[config.mk]
export PLATFORM = asap7
export DESIGN_NAME = cdc_handshake_tx
export DESIGN_NICKNAME = d
export VERILOG_FILES = /design/src/rtl/cdc_handshake_tx.sv
export SDC_FILE = /design/constraint.sdc
export NUM_CORES = 1
export LEC_CHECK = 0
export BUFFER_PORTS_ARGS = -buffer_cell BUFx2_ASAP7_75t_R
export CAP_MARGIN = 5
export CORE_ASPECT_RATIO = 1.75
export CORE_MARGIN = 3
export CORE_UTILIZATION = 30
export CORNER = BC
export CTS_BUF_LIST = BUFx4_ASAP7_75t_R
export DETAILED_ROUTE_END_ITERATION = 10
export GPL_TIMING_DRIVEN = 0
export HOLD_SLACK_MARGIN = 15.0
export PLACE_DENSITY_LB_ADDON = 0.1
export SLEW_MARGIN = 5
export SYNTH_ARGS = -nofsm -noshare
export SYNTH_HDL_FRONTEND = slang
export SYNTH_SLANG_ARGS = --single-unit
[constraint.sdc]
# times in ps, capacitances in fF
create_clock -name src_clk -period 125 [get_ports src_clk]
set_input_delay 25 -clock src_clk [delete_from_list [all_inputs] [get_ports src_clk]]
set_output_delay 25 -clock src_clk [all_outputs]
set_load 3 [all_outputs]
[src/rtl/cdc_handshake_tx.sv]
// Source side of a four-phase req/ack clock-domain-crossing handshake.
// A word is captured on accept and held on data_out while req_out walks the
// destination through raise-req / see-ack / drop-req / see-ack-drop.
module cdc_handshake_tx #(
  parameter int unsigned DATA_WIDTH  = 8,
  parameter int unsigned SYNC_STAGES = 2
) (
  input  logic                  src_clk,
  input  logic                  rst,
  input  logic [DATA_WIDTH-1:0] in_data,
  input  logic                  in_valid,
  output logic                  in_ready,
  input  logic                  ack_async,
  output logic                  req_out,
  output logic [DATA_WIDTH-1:0] data_out,
  output logic                  busy,
  output logic                  done
);

  // Reject synchronizer depths outside the supported range at elaboration.
  if (SYNC_STAGES < 2 || SYNC_STAGES > 4) begin : g_bad_sync_stages
    $error("cdc_handshake_tx: SYNC_STAGES must be in 2..4");
  end

  typedef enum logic [1:0] {
    ST_IDLE = 2'd0,
    ST_REQ  = 2'd1,
    ST_DROP = 2'd2
  } state_t;

  state_t                 state;
  logic [SYNC_STAGES-1:0] ack_chain;
  logic                   ack_sync;
  logic                   accept;

  // Synchronizer for the destination acknowledge; only the last stage is used.
  always_ff @(posedge src_clk) begin
    if (rst) begin
      ack_chain <= '0;
    end else begin
      ack_chain <= {ack_chain[SYNC_STAGES-2:0], ack_async};
    end
  end

  assign ack_sync = ack_chain[SYNC_STAGES-1];

  // A stale ack still high from a previous transfer blocks a new accept.
  assign in_ready = (state == ST_IDLE) && !ack_sync;
  assign accept   = in_valid && in_ready;

  // Handshake FSM; req_out, data_out, busy and done are all flops.
  always_ff @(posedge src_clk) begin
    if (rst) begin
      state    <= ST_IDLE;
      req_out  <= 1'b0;
      data_out <= '0;
      busy     <= 1'b0;
      done     <= 1'b0;
    end else begin
      done <= 1'b0;
      case (state)
        ST_IDLE: begin
          if (accept) begin
            data_out <= in_data;
            req_out  <= 1'b1;
            busy     <= 1'b1;
            state    <= ST_REQ;
          end
        end
        ST_REQ: begin
          if (ack_sync) begin
            req_out <= 1'b0;
            state   <= ST_DROP;
          end
        end
        ST_DROP: begin
          if (!ack_sync) begin
            busy  <= 1'b0;
            done  <= 1'b1;
            state <= ST_IDLE;
          end
        end
        default: begin
          req_out <= 1'b0;
          busy    <= 1'b0;
          state   <= ST_IDLE;
        end
      endcase
    end
  end

endmodule

[asap7_excerpts/config.mk]
# Excerpt of asap7/config.mk
# A value set with ?= is a default, which the design's own settings replace.
export DONT_USE_CELLS          = *x1p*_ASAP7* *xp*_ASAP7*
export DONT_USE_CELLS          += SDF* ICG*
export MIN_ROUTING_LAYER       ?= M2
export MIN_CLK_ROUTING_LAYER   ?= M4
export MAX_ROUTING_LAYER       ?= M7
[asap7_excerpts/tech.lef]
# Excerpt of asap7/lef/asap7_tech_1x_201209.lef
LAYER M2
  TYPE ROUTING ;
  DIRECTION HORIZONTAL ;
  WIDTH 0.018 ;
  PITCH 0.045 0.036 ;
END M2
LAYER M3
  TYPE ROUTING ;
  DIRECTION VERTICAL ;
  PITCH 0.036 ;
  WIDTH 0.018 ;
END M3
LAYER M4
  TYPE ROUTING ;
  DIRECTION HORIZONTAL ;
  PITCH 0.048 ;
  WIDTH 0.024 ;
END M4
LAYER M5
  TYPE ROUTING ;
  DIRECTION VERTICAL ;
  PITCH 0.048 ;
  WIDTH 0.024 ;
END M5
LAYER M6
  TYPE ROUTING ;
  DIRECTION HORIZONTAL ;
  PITCH 0.064 ;
  WIDTH 0.032 ;
END M6
LAYER M7
  TYPE ROUTING ;
  DIRECTION VERTICAL ;
  PITCH 0.064 ;
  WIDTH 0.032 ;
  TYPE ROUTING ;
  DIRECTION VERTICAL ;
END M7
# Excerpt of asap7/lef/asap7sc7p5t_28_R_1x_220121a.lef
SITE asap7sc7p5t
  CLASS CORE ;
  SIZE 0.054 BY 0.270 ;
END asap7sc7p5t
[asap7_excerpts/setRC.tcl]
# Excerpt of asap7/setRC.tcl
# Resistance in kohm and capacitance in fF, per um of wire. Final timing uses extracted values instead.
set_layer_rc -layer M2 -resistance 4.62311E-02 -capacitance 1.84542E-01
set_layer_rc -layer M3 -resistance 3.63251E-02 -capacitance 1.53955E-01
set_layer_rc -layer M4 -resistance 2.03083E-02 -capacitance 1.89434E-01
set_layer_rc -layer M5 -resistance 1.93005E-02 -capacitance 1.71593E-01
set_layer_rc -layer M6 -resistance 1.18619E-02 -capacitance 1.76146E-01
set_layer_rc -layer M7 -resistance 1.25311E-02 -capacitance 1.47030E-01
set_wire_rc -signal -resistance 3.23151E-02 -capacitance 1.73323E-01
set_wire_rc -clock -resistance 5.13971E-02 -capacitance 1.44549E-01
[asap7_excerpts/cells.lib]
/* Parts of the Liberty data used for synthesis and timing (excerpt, values as in the source). It
   holds, for a selection of cell families, the type with the most total area after synthesis (run
   1). It also covers part of the worst setup path after synthesis (run 1). Some of that path's arcs
   have their delay table, with only the index points near the path's slews and loads. Of an arc's
   conditions, only those that set its delay on the path are kept. Units and nominal conditions, the
   same in each file, are given once. Other cells, attributes and tables are omitted. */
/* asap7/lib/NLDM/asap7sc7p5t_INVBUF_RVT_FF_nldm_220122.lib.gz */
library (asap7sc7p5t_INVBUF_RVT_FF_nldm_211120) {
  delay_model : table_lookup;
  capacitive_load_unit (1,ff);
  leakage_power_unit : "1pW";
  time_unit : "1ps";
  voltage_unit : "1V";
  nom_temperature : 0;
  nom_voltage : 0.77;
  operating_conditions (PVT_0P77V_0C) {
    process : 1;
    temperature : 0;
    voltage : 0.77;
  }
  lu_table_template (delay_template_7x7_x1) {
    variable_1 : input_net_transition;
    variable_2 : total_output_net_capacitance;
  }
  cell (BUFx6f_ASAP7_75t_R) {
    area : 0.1458;
    pin (Y) {
      direction : output;
      function : "A";
      timing () {
        related_pin : "A";
        timing_sense : positive_unate;
        timing_type : combinational;
        cell_rise (delay_template_7x7_x1) {
          index_1 ("10, 20, 40");
          index_2 ("5.76, 11.52");
          values ( \
            "14.4453, 17.3573", \
            "17.0001, 19.9247", \
            "20.5212, 23.5191" \
          );
        }
      }
    }
    pin (A) {
      direction : input;
      capacitance : 1.33316;
    }
  }
  cell (INVx4_ASAP7_75t_R) {
    area : 0.08748;
    leakage_power () {
      value : 130.465;
    }
    pin (Y) {
      direction : output;
      function : "!A";
    }
    pin (A) {
      direction : input;
      capacitance : 2.5933;
    }
  }
}
/* asap7/lib/NLDM/asap7sc7p5t_OA_RVT_FF_nldm_211120.lib.gz */
library (asap7sc7p5t_OA_RVT_FF_nldm_211120) {
  lu_table_template (delay_template_7x7_x1) {
    variable_1 : input_net_transition;
    variable_2 : total_output_net_capacitance;
  }
  cell (OA211x2_ASAP7_75t_R) {
    area : 0.11664;
    leakage_power () {
      value : 109.87;
    }
    pin (Y) {
      direction : output;
      function : "(A1 * B * C) + (A2 * B * C)";
      timing () {
        related_pin : "B";
        timing_sense : positive_unate;
        timing_type : combinational;
        when : "(A1 * !A2 * C)";
        cell_rise (delay_template_7x7_x1) {
          index_1 ("5, 10, 20");
          index_2 ("1.44, 2.88, 5.76");
          values ( \
            "19.9853, 22.859, 27.6357", \
            "21.0047, 23.8775, 28.6563", \
            "23.1398, 26.0131, 30.7879" \
          );
        }
      }
    }
    pin (A1) {
      direction : input;
      capacitance : 0.541166;
    }
    pin (A2) {
      direction : input;
      capacitance : 0.570419;
    }
    pin (B) {
      direction : input;
      capacitance : 0.437017;
    }
    pin (C) {
      direction : input;
      capacitance : 0.447261;
    }
  }
}
/* asap7/lib/NLDM/asap7sc7p5t_SIMPLE_RVT_FF_nldm_211120.lib.gz */
library (asap7sc7p5t_SIMPLE_RVT_FF_nldm_250407) {
  lu_table_template (delay_template_7x7) {
    variable_1 : input_net_transition;
    variable_2 : total_output_net_capacitance;
  }
  cell (AND4x1_ASAP7_75t_R) {
    area : 0.10206;
    pin (Y) {
      direction : output;
      function : "(A * B * C * D)";
      timing () {
        related_pin : "A";
        timing_sense : positive_unate;
        timing_type : combinational;
        cell_rise (delay_template_7x7) {
          index_1 ("20, 40");
          index_2 ("0.72, 1.44, 2.88");
          values ( \
            "22.7831, 25.654, 30.4707", \
            "26.5672, 29.4923, 34.4487" \
          );
        }
      }
    }
    pin (A) {
      direction : input;
      capacitance : 0.65759;
    }
    pin (B) {
      direction : input;
      capacitance : 0.613859;
    }
    pin (C) {
      direction : input;
      capacitance : 0.612111;
    }
    pin (D) {
      direction : input;
      capacitance : 0.630056;
    }
  }
  cell (OR2x2_ASAP7_75t_R) {
    area : 0.08748;
    pin (Y) {
      direction : output;
      function : "(A) + (B)";
      timing () {
        related_pin : "B";
        timing_sense : positive_unate;
        timing_type : combinational;
        cell_rise (delay_template_7x7) {
          index_1 ("5, 10");
          index_2 ("1.44, 2.88, 5.76");
          values ( \
            "13.5232, 15.8733, 20.0137", \
            "15.043, 17.3886, 21.5341" \
          );
        }
      }
    }
    pin (A) {
      direction : input;
      capacitance : 0.574119;
    }
    pin (B) {
      direction : input;
      capacitance : 0.572042;
    }
  }
}
/* asap7/lib/NLDM/asap7sc7p5t_SEQ_RVT_FF_nldm_220123.lib */
library (asap7sc7p5t_SEQ_RVT_FF_nldm_220123) {
  lu_table_template (delay_template_7x7) {
    variable_1 : input_net_transition;
    variable_2 : total_output_net_capacitance;
  }
  cell (DFFHQNx1_ASAP7_75t_R) {
    area : 0.2916;
    leakage_power () {
      value : 150.698;
    }
    pin (QN) {
      direction : output;
      function : "IQN";
      timing () {
        related_pin : "CLK";
        timing_sense : non_unate;
        timing_type : rising_edge;
        cell_rise (delay_template_7x7) {
          index_1 ("5, 10");
          index_2 ("1.44, 2.88, 5.76");
          values ( \
            "37.0862, 42.5329, 51.6495", \
            "38.6193, 44.0722, 53.2093" \
          );
        }
      }
    }
    pin (CLK) {
      direction : input;
      capacitance : 0.52201;
    }
    pin (D) {
      direction : input;
      capacitance : 0.62135;
    }
    ff (IQN,IQNN) {
      clocked_on : "CLK";
      next_state : "!D";
    }
  }
}
Word level (Yosys, flattened, before mapping)
Cells that the tools add are included.
{"block": "totals", "inputBits": 12, "reg_bits": 15}
{"block": "classes", "n_reduce_logical": 9, "n_eq_ne": 5, "n_mux": 10, "n_bitwise": 2}
{"cell": "3-bit AND reduction", "count": 3}
{"cell": "2-bit two-way mux", "count": 3}
{"cell": "2-bit != test (second input constant)", "count": 3}
{"cell": "1-bit case mux with 3 select lines", "count": 2}
{"cell": "2-bit case mux with 3 select lines", "count": 1}
{"cell": "1-bit two-way mux", "count": 4}
{"cell": "2-bit by 1-bit == test with 1-bit output (second input constant)", "count": 1}
{"cell": "2-bit == test (second input constant)", "count": 1}
{"cell": "1-bit logical AND", "count": 2}
{"cell": "2-bit zero test", "count": 1}
{"cell": "1-bit inverter", "count": 2}
{"cell": "2-bit AND reduction", "count": 1}
{"cell": "2-bit OR reduction", "count": 1}
{"cell": "1-bit zero test", "count": 1}

Logic depth before layout (Yosys ltp)
Gate-level depths: netlist (run 1).
{"block": "depth", "word_depth": 5, "depth_mapped": 4, "depth_no_buf": 3}

Worst setup path before layout (run 1)
OpenSTA, ideal clock, no wires.
{"block": "synth_timing", "path_type": "register to register", "startpoint": "register state[0]", "endpoint": "register data_out[0]", "stages_incl_launch_ff": 5, "setup_time_ps": 15.2, "t_required_ps": 109.8, "period_less_slack_ps": 137.3, "setup_slack_ps": -12.3, "arrival_time_ps": 122.1, "path_cell_list": "DFFHQNx1 AND4x1 BUFx6f OR2x2 OA211x2"}
{"block": "synth_between", "elab_chain_cells": 4}
{"element": "from (decl)", "line_no": "31", "source": "state_t state;"}
{"element": "from (signal assigned)", "line_no": "54", "source": "state <= ST_IDLE;"}
{"element": "from (signal assigned)", "line_no": "67", "source": "state <= ST_REQ;"}
{"element": "from (signal assigned)", "line_no": "73", "source": "state <= ST_DROP;"}
{"element": "2-bit zero test *", "line_no": "48, 61"}
{"element": "1-bit logical AND", "line_no": "48", "source": "assign in_ready = (state == ST_IDLE) && !ack_sync;"}
{"element": "1-bit logical AND", "line_no": "49", "source": "assign accept = in_valid && in_ready;"}
{"element": "2-bit AND reduction (no source line) *"}
{"element": "to (signal assigned)", "line_no": "64", "source": "data_out <= in_data;"}
{"element": "to (decl)", "line_no": "15", "source": "output logic [DATA_WIDTH-1:0] data_out,"}
Mark *: on every way between the ends. The rest lies on a longest branch, timed or not.
A chain may end at the register's enable or synchronous reset.

Worst setup path after layout (run 1)
{"block": "layout_timing", "startpoint": "register state[1]", "endpoint": "register data_out[0]"}
Same word-level chain as after synthesis.

Cells and area after synthesis (run 1), for the excerpt's cell types
{"lib_cell": "DFFHQNx1", "count": 15, "total_area_um2": 4.374}
{"lib_cell": "OA211x2", "count": 10, "total_area_um2": 1.166}
{"lib_cell": "INVx4", "count": 8, "total_area_um2": 0.700}
{"lib_cell": "OR2x2", "count": 8, "total_area_um2": 0.700}
{"lib_cell": "AND4x1", "count": 2, "total_area_um2": 0.204}
{"lib_cell": "BUFx6f", "count": 1, "total_area_um2": 0.146}
{"lib_cell": "types not in the excerpt (10)", "count": 20, "total_area_um2": 1.604}
{"lib_cell": "all cells", "count": 64, "total_area_um2": 8.894}

Cell delays on the worst setup path before layout (run 1)
OpenSTA, ideal clock, no wires.
{"block": "synth_path_start", "path_type": "register to register", "launch_clk_at_ps": 0.0}
{"lib_cell": "DFFHQNx1", "pins": "CLK->QN", "edge_in_out": "rise->rise", "input_slew_ps": 0.0, "fanout": 7, "load_cap_fF": 4.66, "arc_delay_ps": 46.6}
{"lib_cell": "AND4x1", "pins": "A->Y", "edge_in_out": "rise->rise", "input_slew_ps": 35.8, "fanout": 1, "load_cap_fF": 1.33, "arc_delay_ps": 28.3}
{"lib_cell": "BUFx6f", "pins": "A->Y", "edge_in_out": "rise->rise", "input_slew_ps": 14.6, "fanout": 10, "load_cap_fF": 5.84, "arc_delay_ps": 15.7}
{"lib_cell": "OR2x2", "pins": "B->Y", "edge_in_out": "rise->rise", "input_slew_ps": 9.4, "fanout": 1, "load_cap_fF": 0.44, "arc_delay_ps": 13.2}
{"lib_cell": "OA211x2", "pins": "B->Y", "edge_in_out": "rise->rise", "input_slew_ps": 5.1, "fanout": 1, "load_cap_fF": 0.62, "arc_delay_ps": 18.4}
{"block": "synth_capture", "arrival_time_ps": 122.1, "t_required_ps": 109.8, "setup_slack_ps": -12.3}

==> results of run 1 <==
[per-layer routing]
layer | global-route usage (%) | vias to the layer above | wire (microns)
M1 | - | 292 | -
M2 | 3.47 | 360 | 71
M3 | 3.52 | 30 | 94
M4 | 2.06 | 14 | 36
M5 | 1.36 | 0 | 17
M6 | 0 | 0 | 0
M7 | 0 | - | 0
[worst reg2reg max path: stages (launching register included)]
cell      delay [ps]
DFFHQNx2          46
BUFx3             18
AND4x1            25
BUFx6f            16
OR2x2             16
OA211x2           19
[cell type report]
class / count / area (sq um) / share of cell area, %
Multi-Input combinational cell: 32 / 3.40 / 23.5
Sequential cell: 15 / 4.40 / 30.4
Inverter: 15 / 1.01 / 6.95
Tap cell: 50 / 1.46 / 10.1
Clock buffer: 4 / 0.408 / 2.82
Buffer: 2 / 0.219 / 1.51
Timing Repair Buffer: 40 / 3.59 / 24.8
[power by group through the flow]
stage | clock [uW] | combinational, uW | sequential (uW)
final | 134 | 125 | 210
after CTS | 136 | 126 | 210
after global routing | 143 | 131 | 210
after global placement | 0 | 94.7 | 217
after floorplan | 0 | 66.0 | 216
after detailed placement | 0 | 95.1 | 217
[timing repair]
item,CTS,global route
pin swaps,1,0
gates resized for setup,27,1
endpoints found under the setup margin,18,21
setup buffers,4,0
hold buffers,13,0
endpoints found under the hold margin,12,0
[cells by family after synthesis]
| logic type | Yosys count | share of synthesized area, % |
|---|---|---|
| compound gates | 13 | 16.4 |
| xor+xnor | 1 | 1.80 |
| buf+inv | 17 | 13.8 |
| flops | 15 | 49.2 |
| simple gates | 18 | 18.9 |
[layout by cell type (no fill, tap or decap), drive strengths merged]
| cell type | synthesis | routed |
|---|---|---|
| AND4 | 2 | 2 |
| OA211 | 10 | 10 |
| DFFHQN | 15 | 15 |
| XOR2 | 1 | 1 |
| INV | 15 | 15 |
| BUF | 2 | 46 |
| AO21 | 2 | 2 |
| AND2 | 2 | 2 |
| OR2 | 8 | 8 |
| AND3 | 1 | 1 |
| NOR2 | 3 | 3 |
| NAND2 | 2 | 2 |
| AO32 | 1 | 1 |
[flip-flops by register name (all words and copies together) (netlist names)]
name,flops
req_out,1
state,2
busy,1
ack_chain,2
done,1
data_out,8
[metrics by stage]
step / TNS (ps) / instance area (sq um) / setup WS, ps
global route: -260 / 14.5 / -23.9
global placement: -114 / 12.0 / -14.6
finish: -199 / 14.5 / -21.0
detailed placement: -113 / 12.0 / -14.5
floorplan: -73.5 / 8.91 / -9.19
CTS: -199 / 14.5 / -20.1
[synthesized netlist by cell type]
| cell | count |
|---|---|
| XOR2x2 | 1 |
| BUFx6f | 1 |
| NOR2x1 | 3 |
| AND2x2 | 2 |
| OA211x2 | 10 |
| NAND2x1 | 1 |
| INVx1 | 7 |
| AND3x2 | 1 |
| BUFx2 | 1 |
| AO32x1 | 1 |
| AND4x1 | 2 |
| DFFHQNx1 | 15 |
| INVx4 | 8 |
| AO21x1 | 2 |
| OR2x2 | 8 |
| NAND2x2 | 1 |
[path summary, 6_finish.rpt]
kind                               to               startpoint  slack [ps]
max reg2reg  data_out[0]$_SDFFE_PP0P_    state[1]$_SDFFE_PP0P_         -21
min          data_out[1]$_SDFFE_PP0P_               in_data[1]          19
max          data_out[0]$_SDFFE_PP0P_    state[1]$_SDFFE_PP0P_         -21
min reg2reg   ack_chain[1]$_SDFF_PP0_  ack_chain[0]$_SDFF_PP0_          33
==> results_dict.tcl, run 1 <==
set metrics [dict create \
    status "finished, violations left" \
    violations "negative setup slack" \
    p_seq_share_pct 44.8 \
    die_h_microns 13.2 \
    num_antenna_cells 0 \
    grt_overflow 0 \
    hold_ws_ps 19.5 \
    hold_viol 0 \
    num_io_pins 24 \
    synth_nets 76 \
    post-synth-top-area-fraction_pct 49.2 \
    ant_nets 0 \
    pwr_density_cell_nw_per_um2 32300 \
    synth_area_sq_um 8.89 \
    via_per_inst 4.41 \
    cts_sinks 15 \
    synth_warnings 1 \
    worstSetupEndpointType "flip-flop" \
    netlist_instances 64 \
    period_share_pct 117 \
    layout.nets 121 \
    clock_skew_ps 1.41 \
    fmax_ghz 6.85 \
    crit_path_max_incr_delay_ps 46 \
    htreeDepth 1 \
    reg2reg_depth 5 \
    drt_iter0_markers 26 \
    synth.largest_area_cell "DFFHQNx1" \
    p_leak_uw 0.00927 \
    grt_pass1_wl_microns 347 \
    fill_cells 161 \
    critical_path_depth 5 \
    initial_utilization_pct 32.5 \
    path_class "reg2reg" \
    port_buffers 23 \
    place.gp.congestion 0.463 \
    track_usage_pct 2.08 \
    drv_slew 0 \
    min_period_ps 146 \
    core_sq_um 27.3 \
    cts-root-buf "BUFx4" \
    required_ps 155 \
    worst_path_dominant_cell_family "flip-flops" \
    grt_max_degree 11 \
    area_delta_synth_final_pct 62.8 \
    synth_cell_type_count 16 \
    fp.dieArea_sq_um 134 \
    hp-class "in2reg" \
    routed_wl_microns 219 \
    yosysSeqAreaShare_pct 49.2 \
    vias 696 \
    crit_path_start_kind "flip-flop" \
    grt_pass1_vias 743 \
    combPwrFrac_pct 26.6 \
    clkLatencyLatePin_ps 37 \
    swShare_pct 25.0 \
    hpwl_microns 169 \
    hold_depth 3 \
    critPathArrivalTime_ps 176 \
    wire_per_inst_microns 1.39 \
    worst_slew_pin_slew_ps 25.3 \
    rsz0062_at_grt "true" \
    cts_max_path_buffers 2 \
    peakVddDrop_mv 6.94 \
    fin_cells 158 \
    cts_tree "done" \
    cp_max_fo 10 \
    dp_cells 137 \
    path_buf_inv 2 \
    synth_area_leaders "DFFHQNx1 49%, OA211x2 13%, INVx4 7.9%" \
    final_core_util_pct 53.0 \
    drive_gt1_share_pct 73.1 \
    ys_ff_latch 15 \
    finalSetupViolCount 20 \
    p_clk_share_pct 28.6 \
    slew_headroom_pct 92.1 \
    clkTransAtPathRegs_ps 14 \
    drc 0 \
    rows 25 \
    p_sw_uw 117 \
    crit_chain "BUFx3, AND4x1, BUFx6f, OR2x2, OA211x2" \
    worst_path_max_delay_cell "DFFHQNx2" \
    p_int_uw 351 \
    fin_ws_ps -21.0 \
    die_w_microns 10.1 \
    cts_buffers 3 \
    report.power.total_uw 468 \
    drv_cap 0 \
    first_pass_iters 4 \
    synth.avg_cell_area_sq_um 0.139 \
]
Note: power is estimated with default switching activity, not from simulation.
==> run 2, diff against run 1 <==
CORE_MARGIN = 2   (was 3)
==> results_dict.tcl, run 2 (same netlist as run 1, synthesis figures left out) <==
set metrics [dict create \
    status "finished, violations left" \
    violations "negative setup slack" \
    fmax_ghz 6.90 \
    ant_nets 0 \
    hpwl_microns 150 \
    grt_max_degree 11 \
    place.gp.congestion 0.499 \
    slew_headroom_pct 92.2 \
    cts_max_path_buffers 2 \
    num_antenna_cells 0 \
    final_core_util_pct 52.9 \
    rows 26 \
    drive_gt1_share_pct 73.5 \
    hp-class "in2reg" \
    hold_depth 4 \
    cts-root-buf "BUFx4" \
    reg2reg_depth 5 \
    r2r_setup_slack_ps -16 \
    first_pass_iters 2 \
    clkLatencyLatePin_ps 37 \
    p_leak_uw 0.00989 \
    worst_slew_pin_slew_ps 25.1 \
    cts_sinks 15 \
    track_usage_pct 3.00 \
    p_seq_share_pct 45.0 \
    drv_cap 0 \
    initial_utilization_pct 31.3 \
    vias 698 \
    crit_path_start_kind "flip-flop" \
    required_ps 100 \
    port_buffers 23 \
    period_share_pct 116 \
    hold_viol 0 \
    final_common_cell "BUFx2" \
    wire_per_inst_microns 1.27 \
    htreeDepth 1 \
    drv_slew 0 \
    finalSetupViolCount 20 \
    cts_buffers 3 \
    grt_pass1_vias 769 \
    crit_path_max_incr_delay_ps 43 \
    holdCritStartpoint "rst" \
    drc 0 \
    path_class "reg2out" \
    num_io_pins 24 \
    grt_overflow 0 \
    drt_iter0_markers 13 \
    worst_path_max_delay_cell "DFFHQNx1" \
    whs_endpoint "ack_chain[1]$_SDFF_PP0_" \
    min_period_ps 145 \
    via_per_inst 4.23 \
    clkTransAtPathRegs_ps 14 \
    core_sq_um 28.4 \
    clock_skew_ps 1.44 \
    rsz0062_at_grt "true" \
    cts_tree "done" \
    combPwrFrac_pct 28.6 \
    p_sw_uw 124 \
    swShare_pct 26.7 \
    regMostFlops "data_out" \
    layout_common_cells "26 x BUFx2, 14 x DFFHQNx1, 11 x BUFx6f" \
    cp_max_fo 2 \
    route.m3.wl_microns 105 \
    die_h_microns 11.2 \
    largest_registers "data_out x8, ack_chain x2, state x2" \
    fp.dieArea_sq_um 90.9 \
    p_clk_share_pct 26.4 \
    worstSetupEndpointType "output pin" \
    wirelength_m2_microns 72 \
    wl_m4_microns 14 \
    routed_wl_microns 210 \
    r2r_end "data_out[2]$_SDFFE_PP0P_" \
    area_delta_synth_final_pct 69.2 \
    peakVddDrop_mv 7.36 \
    critPathArrivalTime_ps 120 \
    grt_pass1_wl_microns 343 \
    fin_ws_ps -20.0 \
    crit_chain "AND3x4, BUFx6f" \
    largest_register_ff_count 8 \
    hold_ws_ps 18.6 \
    pwr_density_cell_nw_per_um2 31000 \
    die_w_microns 8.12 \
    p_int_uw 342 \
    layout.nets 126 \
    r2r_start "ack_chain[1]$_SDFF_PP0_" \
]
-- run 2: routing by layer --
metal	track usage [%]	share of wire, %	vias up
M7	0	0	-
M1	-	-	302
M5	1.85	8.1	0
M2	4.81	34	350
M3	6.49	50	29
M4	1.47	6.7	17
M6	0	0	0
-- run 2: how the worst max path moves through the flow --
stage | start | end | slack (ps) | depth (start not counted)
after floorplan | state[0]$_SDFFE_PP0P_ | data_out[0]$_SDFFE_PP0P_ | -9 | 4
final | ack_chain[1]$_SDFF_PP0_ | in_ready | -20 | 2
after CTS | ack_chain[1]$_SDFF_PP0_ | in_ready | -19 | 2
after detailed placement | ack_chain[1]$_SDFF_PP0_ | data_out[3]$_SDFFE_PP0P_ | -14 | 4
after global placement | state[0]$_SDFFE_PP0P_ | data_out[3]$_SDFFE_PP0P_ | -15 | 4
after global routing | ack_chain[1]$_SDFF_PP0_ | in_ready | -22 | 2
-- run 2: final cells by class --
cell class              instances  area (sq um)
fillers                       176          13.4
flip-flops and latches         15          4.39
repair buffers                 45          4.16
multi-input cells              32          3.40
well taps                      52          1.52
inverters                      15          1.01
clock buffers                   3         0.306
plain buffers                   2         0.219
clock inverters                 1        0.0583
-- run 2: power by group through the flow --
stage / Sequential [uW] / Combinational, uW / Clock [uW]
after global placement: 217 / 93.5 / 0
after floorplan: 216 / 66.0 / 0
final: 210 / 133 / 123
after CTS: 210 / 134 / 124
after global routing: 210 / 140 / 128
after detailed placement: 217 / 94.0 / 0
-- run 2: metrics by stage --
step,std cells,setup slack [ps],setup TNS [ps],cell area (sq um),power [uW]
6_report,165,-20.0,-177,15.0,466
5_1_grt,165,-21.5,-223,15.0,478
4_1_cts,165,-19.5,-170,15.0,468
3_5_place_dp,139,-14.4,-111,12.1,311
3_3_place_gp,139,-14.6,-113,12.1,310
2_1_floorplan,64,-9.19,-73.5,8.91,282
-- run 2: repair_timing --
action | CTS | global route
hold buffers | 13 | 0
endpoints found under the setup margin | 18 | 21
pin swaps | 1 | 0
resized for setup | 31 | 1
hold endpoints to repair | 12 | 0
setup buffers | 9 | 0
-- run 2: critical path: cells and delay by family, from the launching register on --
kind | cells | cell delay [ps]
DFF | 1 | 43
and+or+nand+nor | 1 | 26
buffers and inverters | 1 | 13
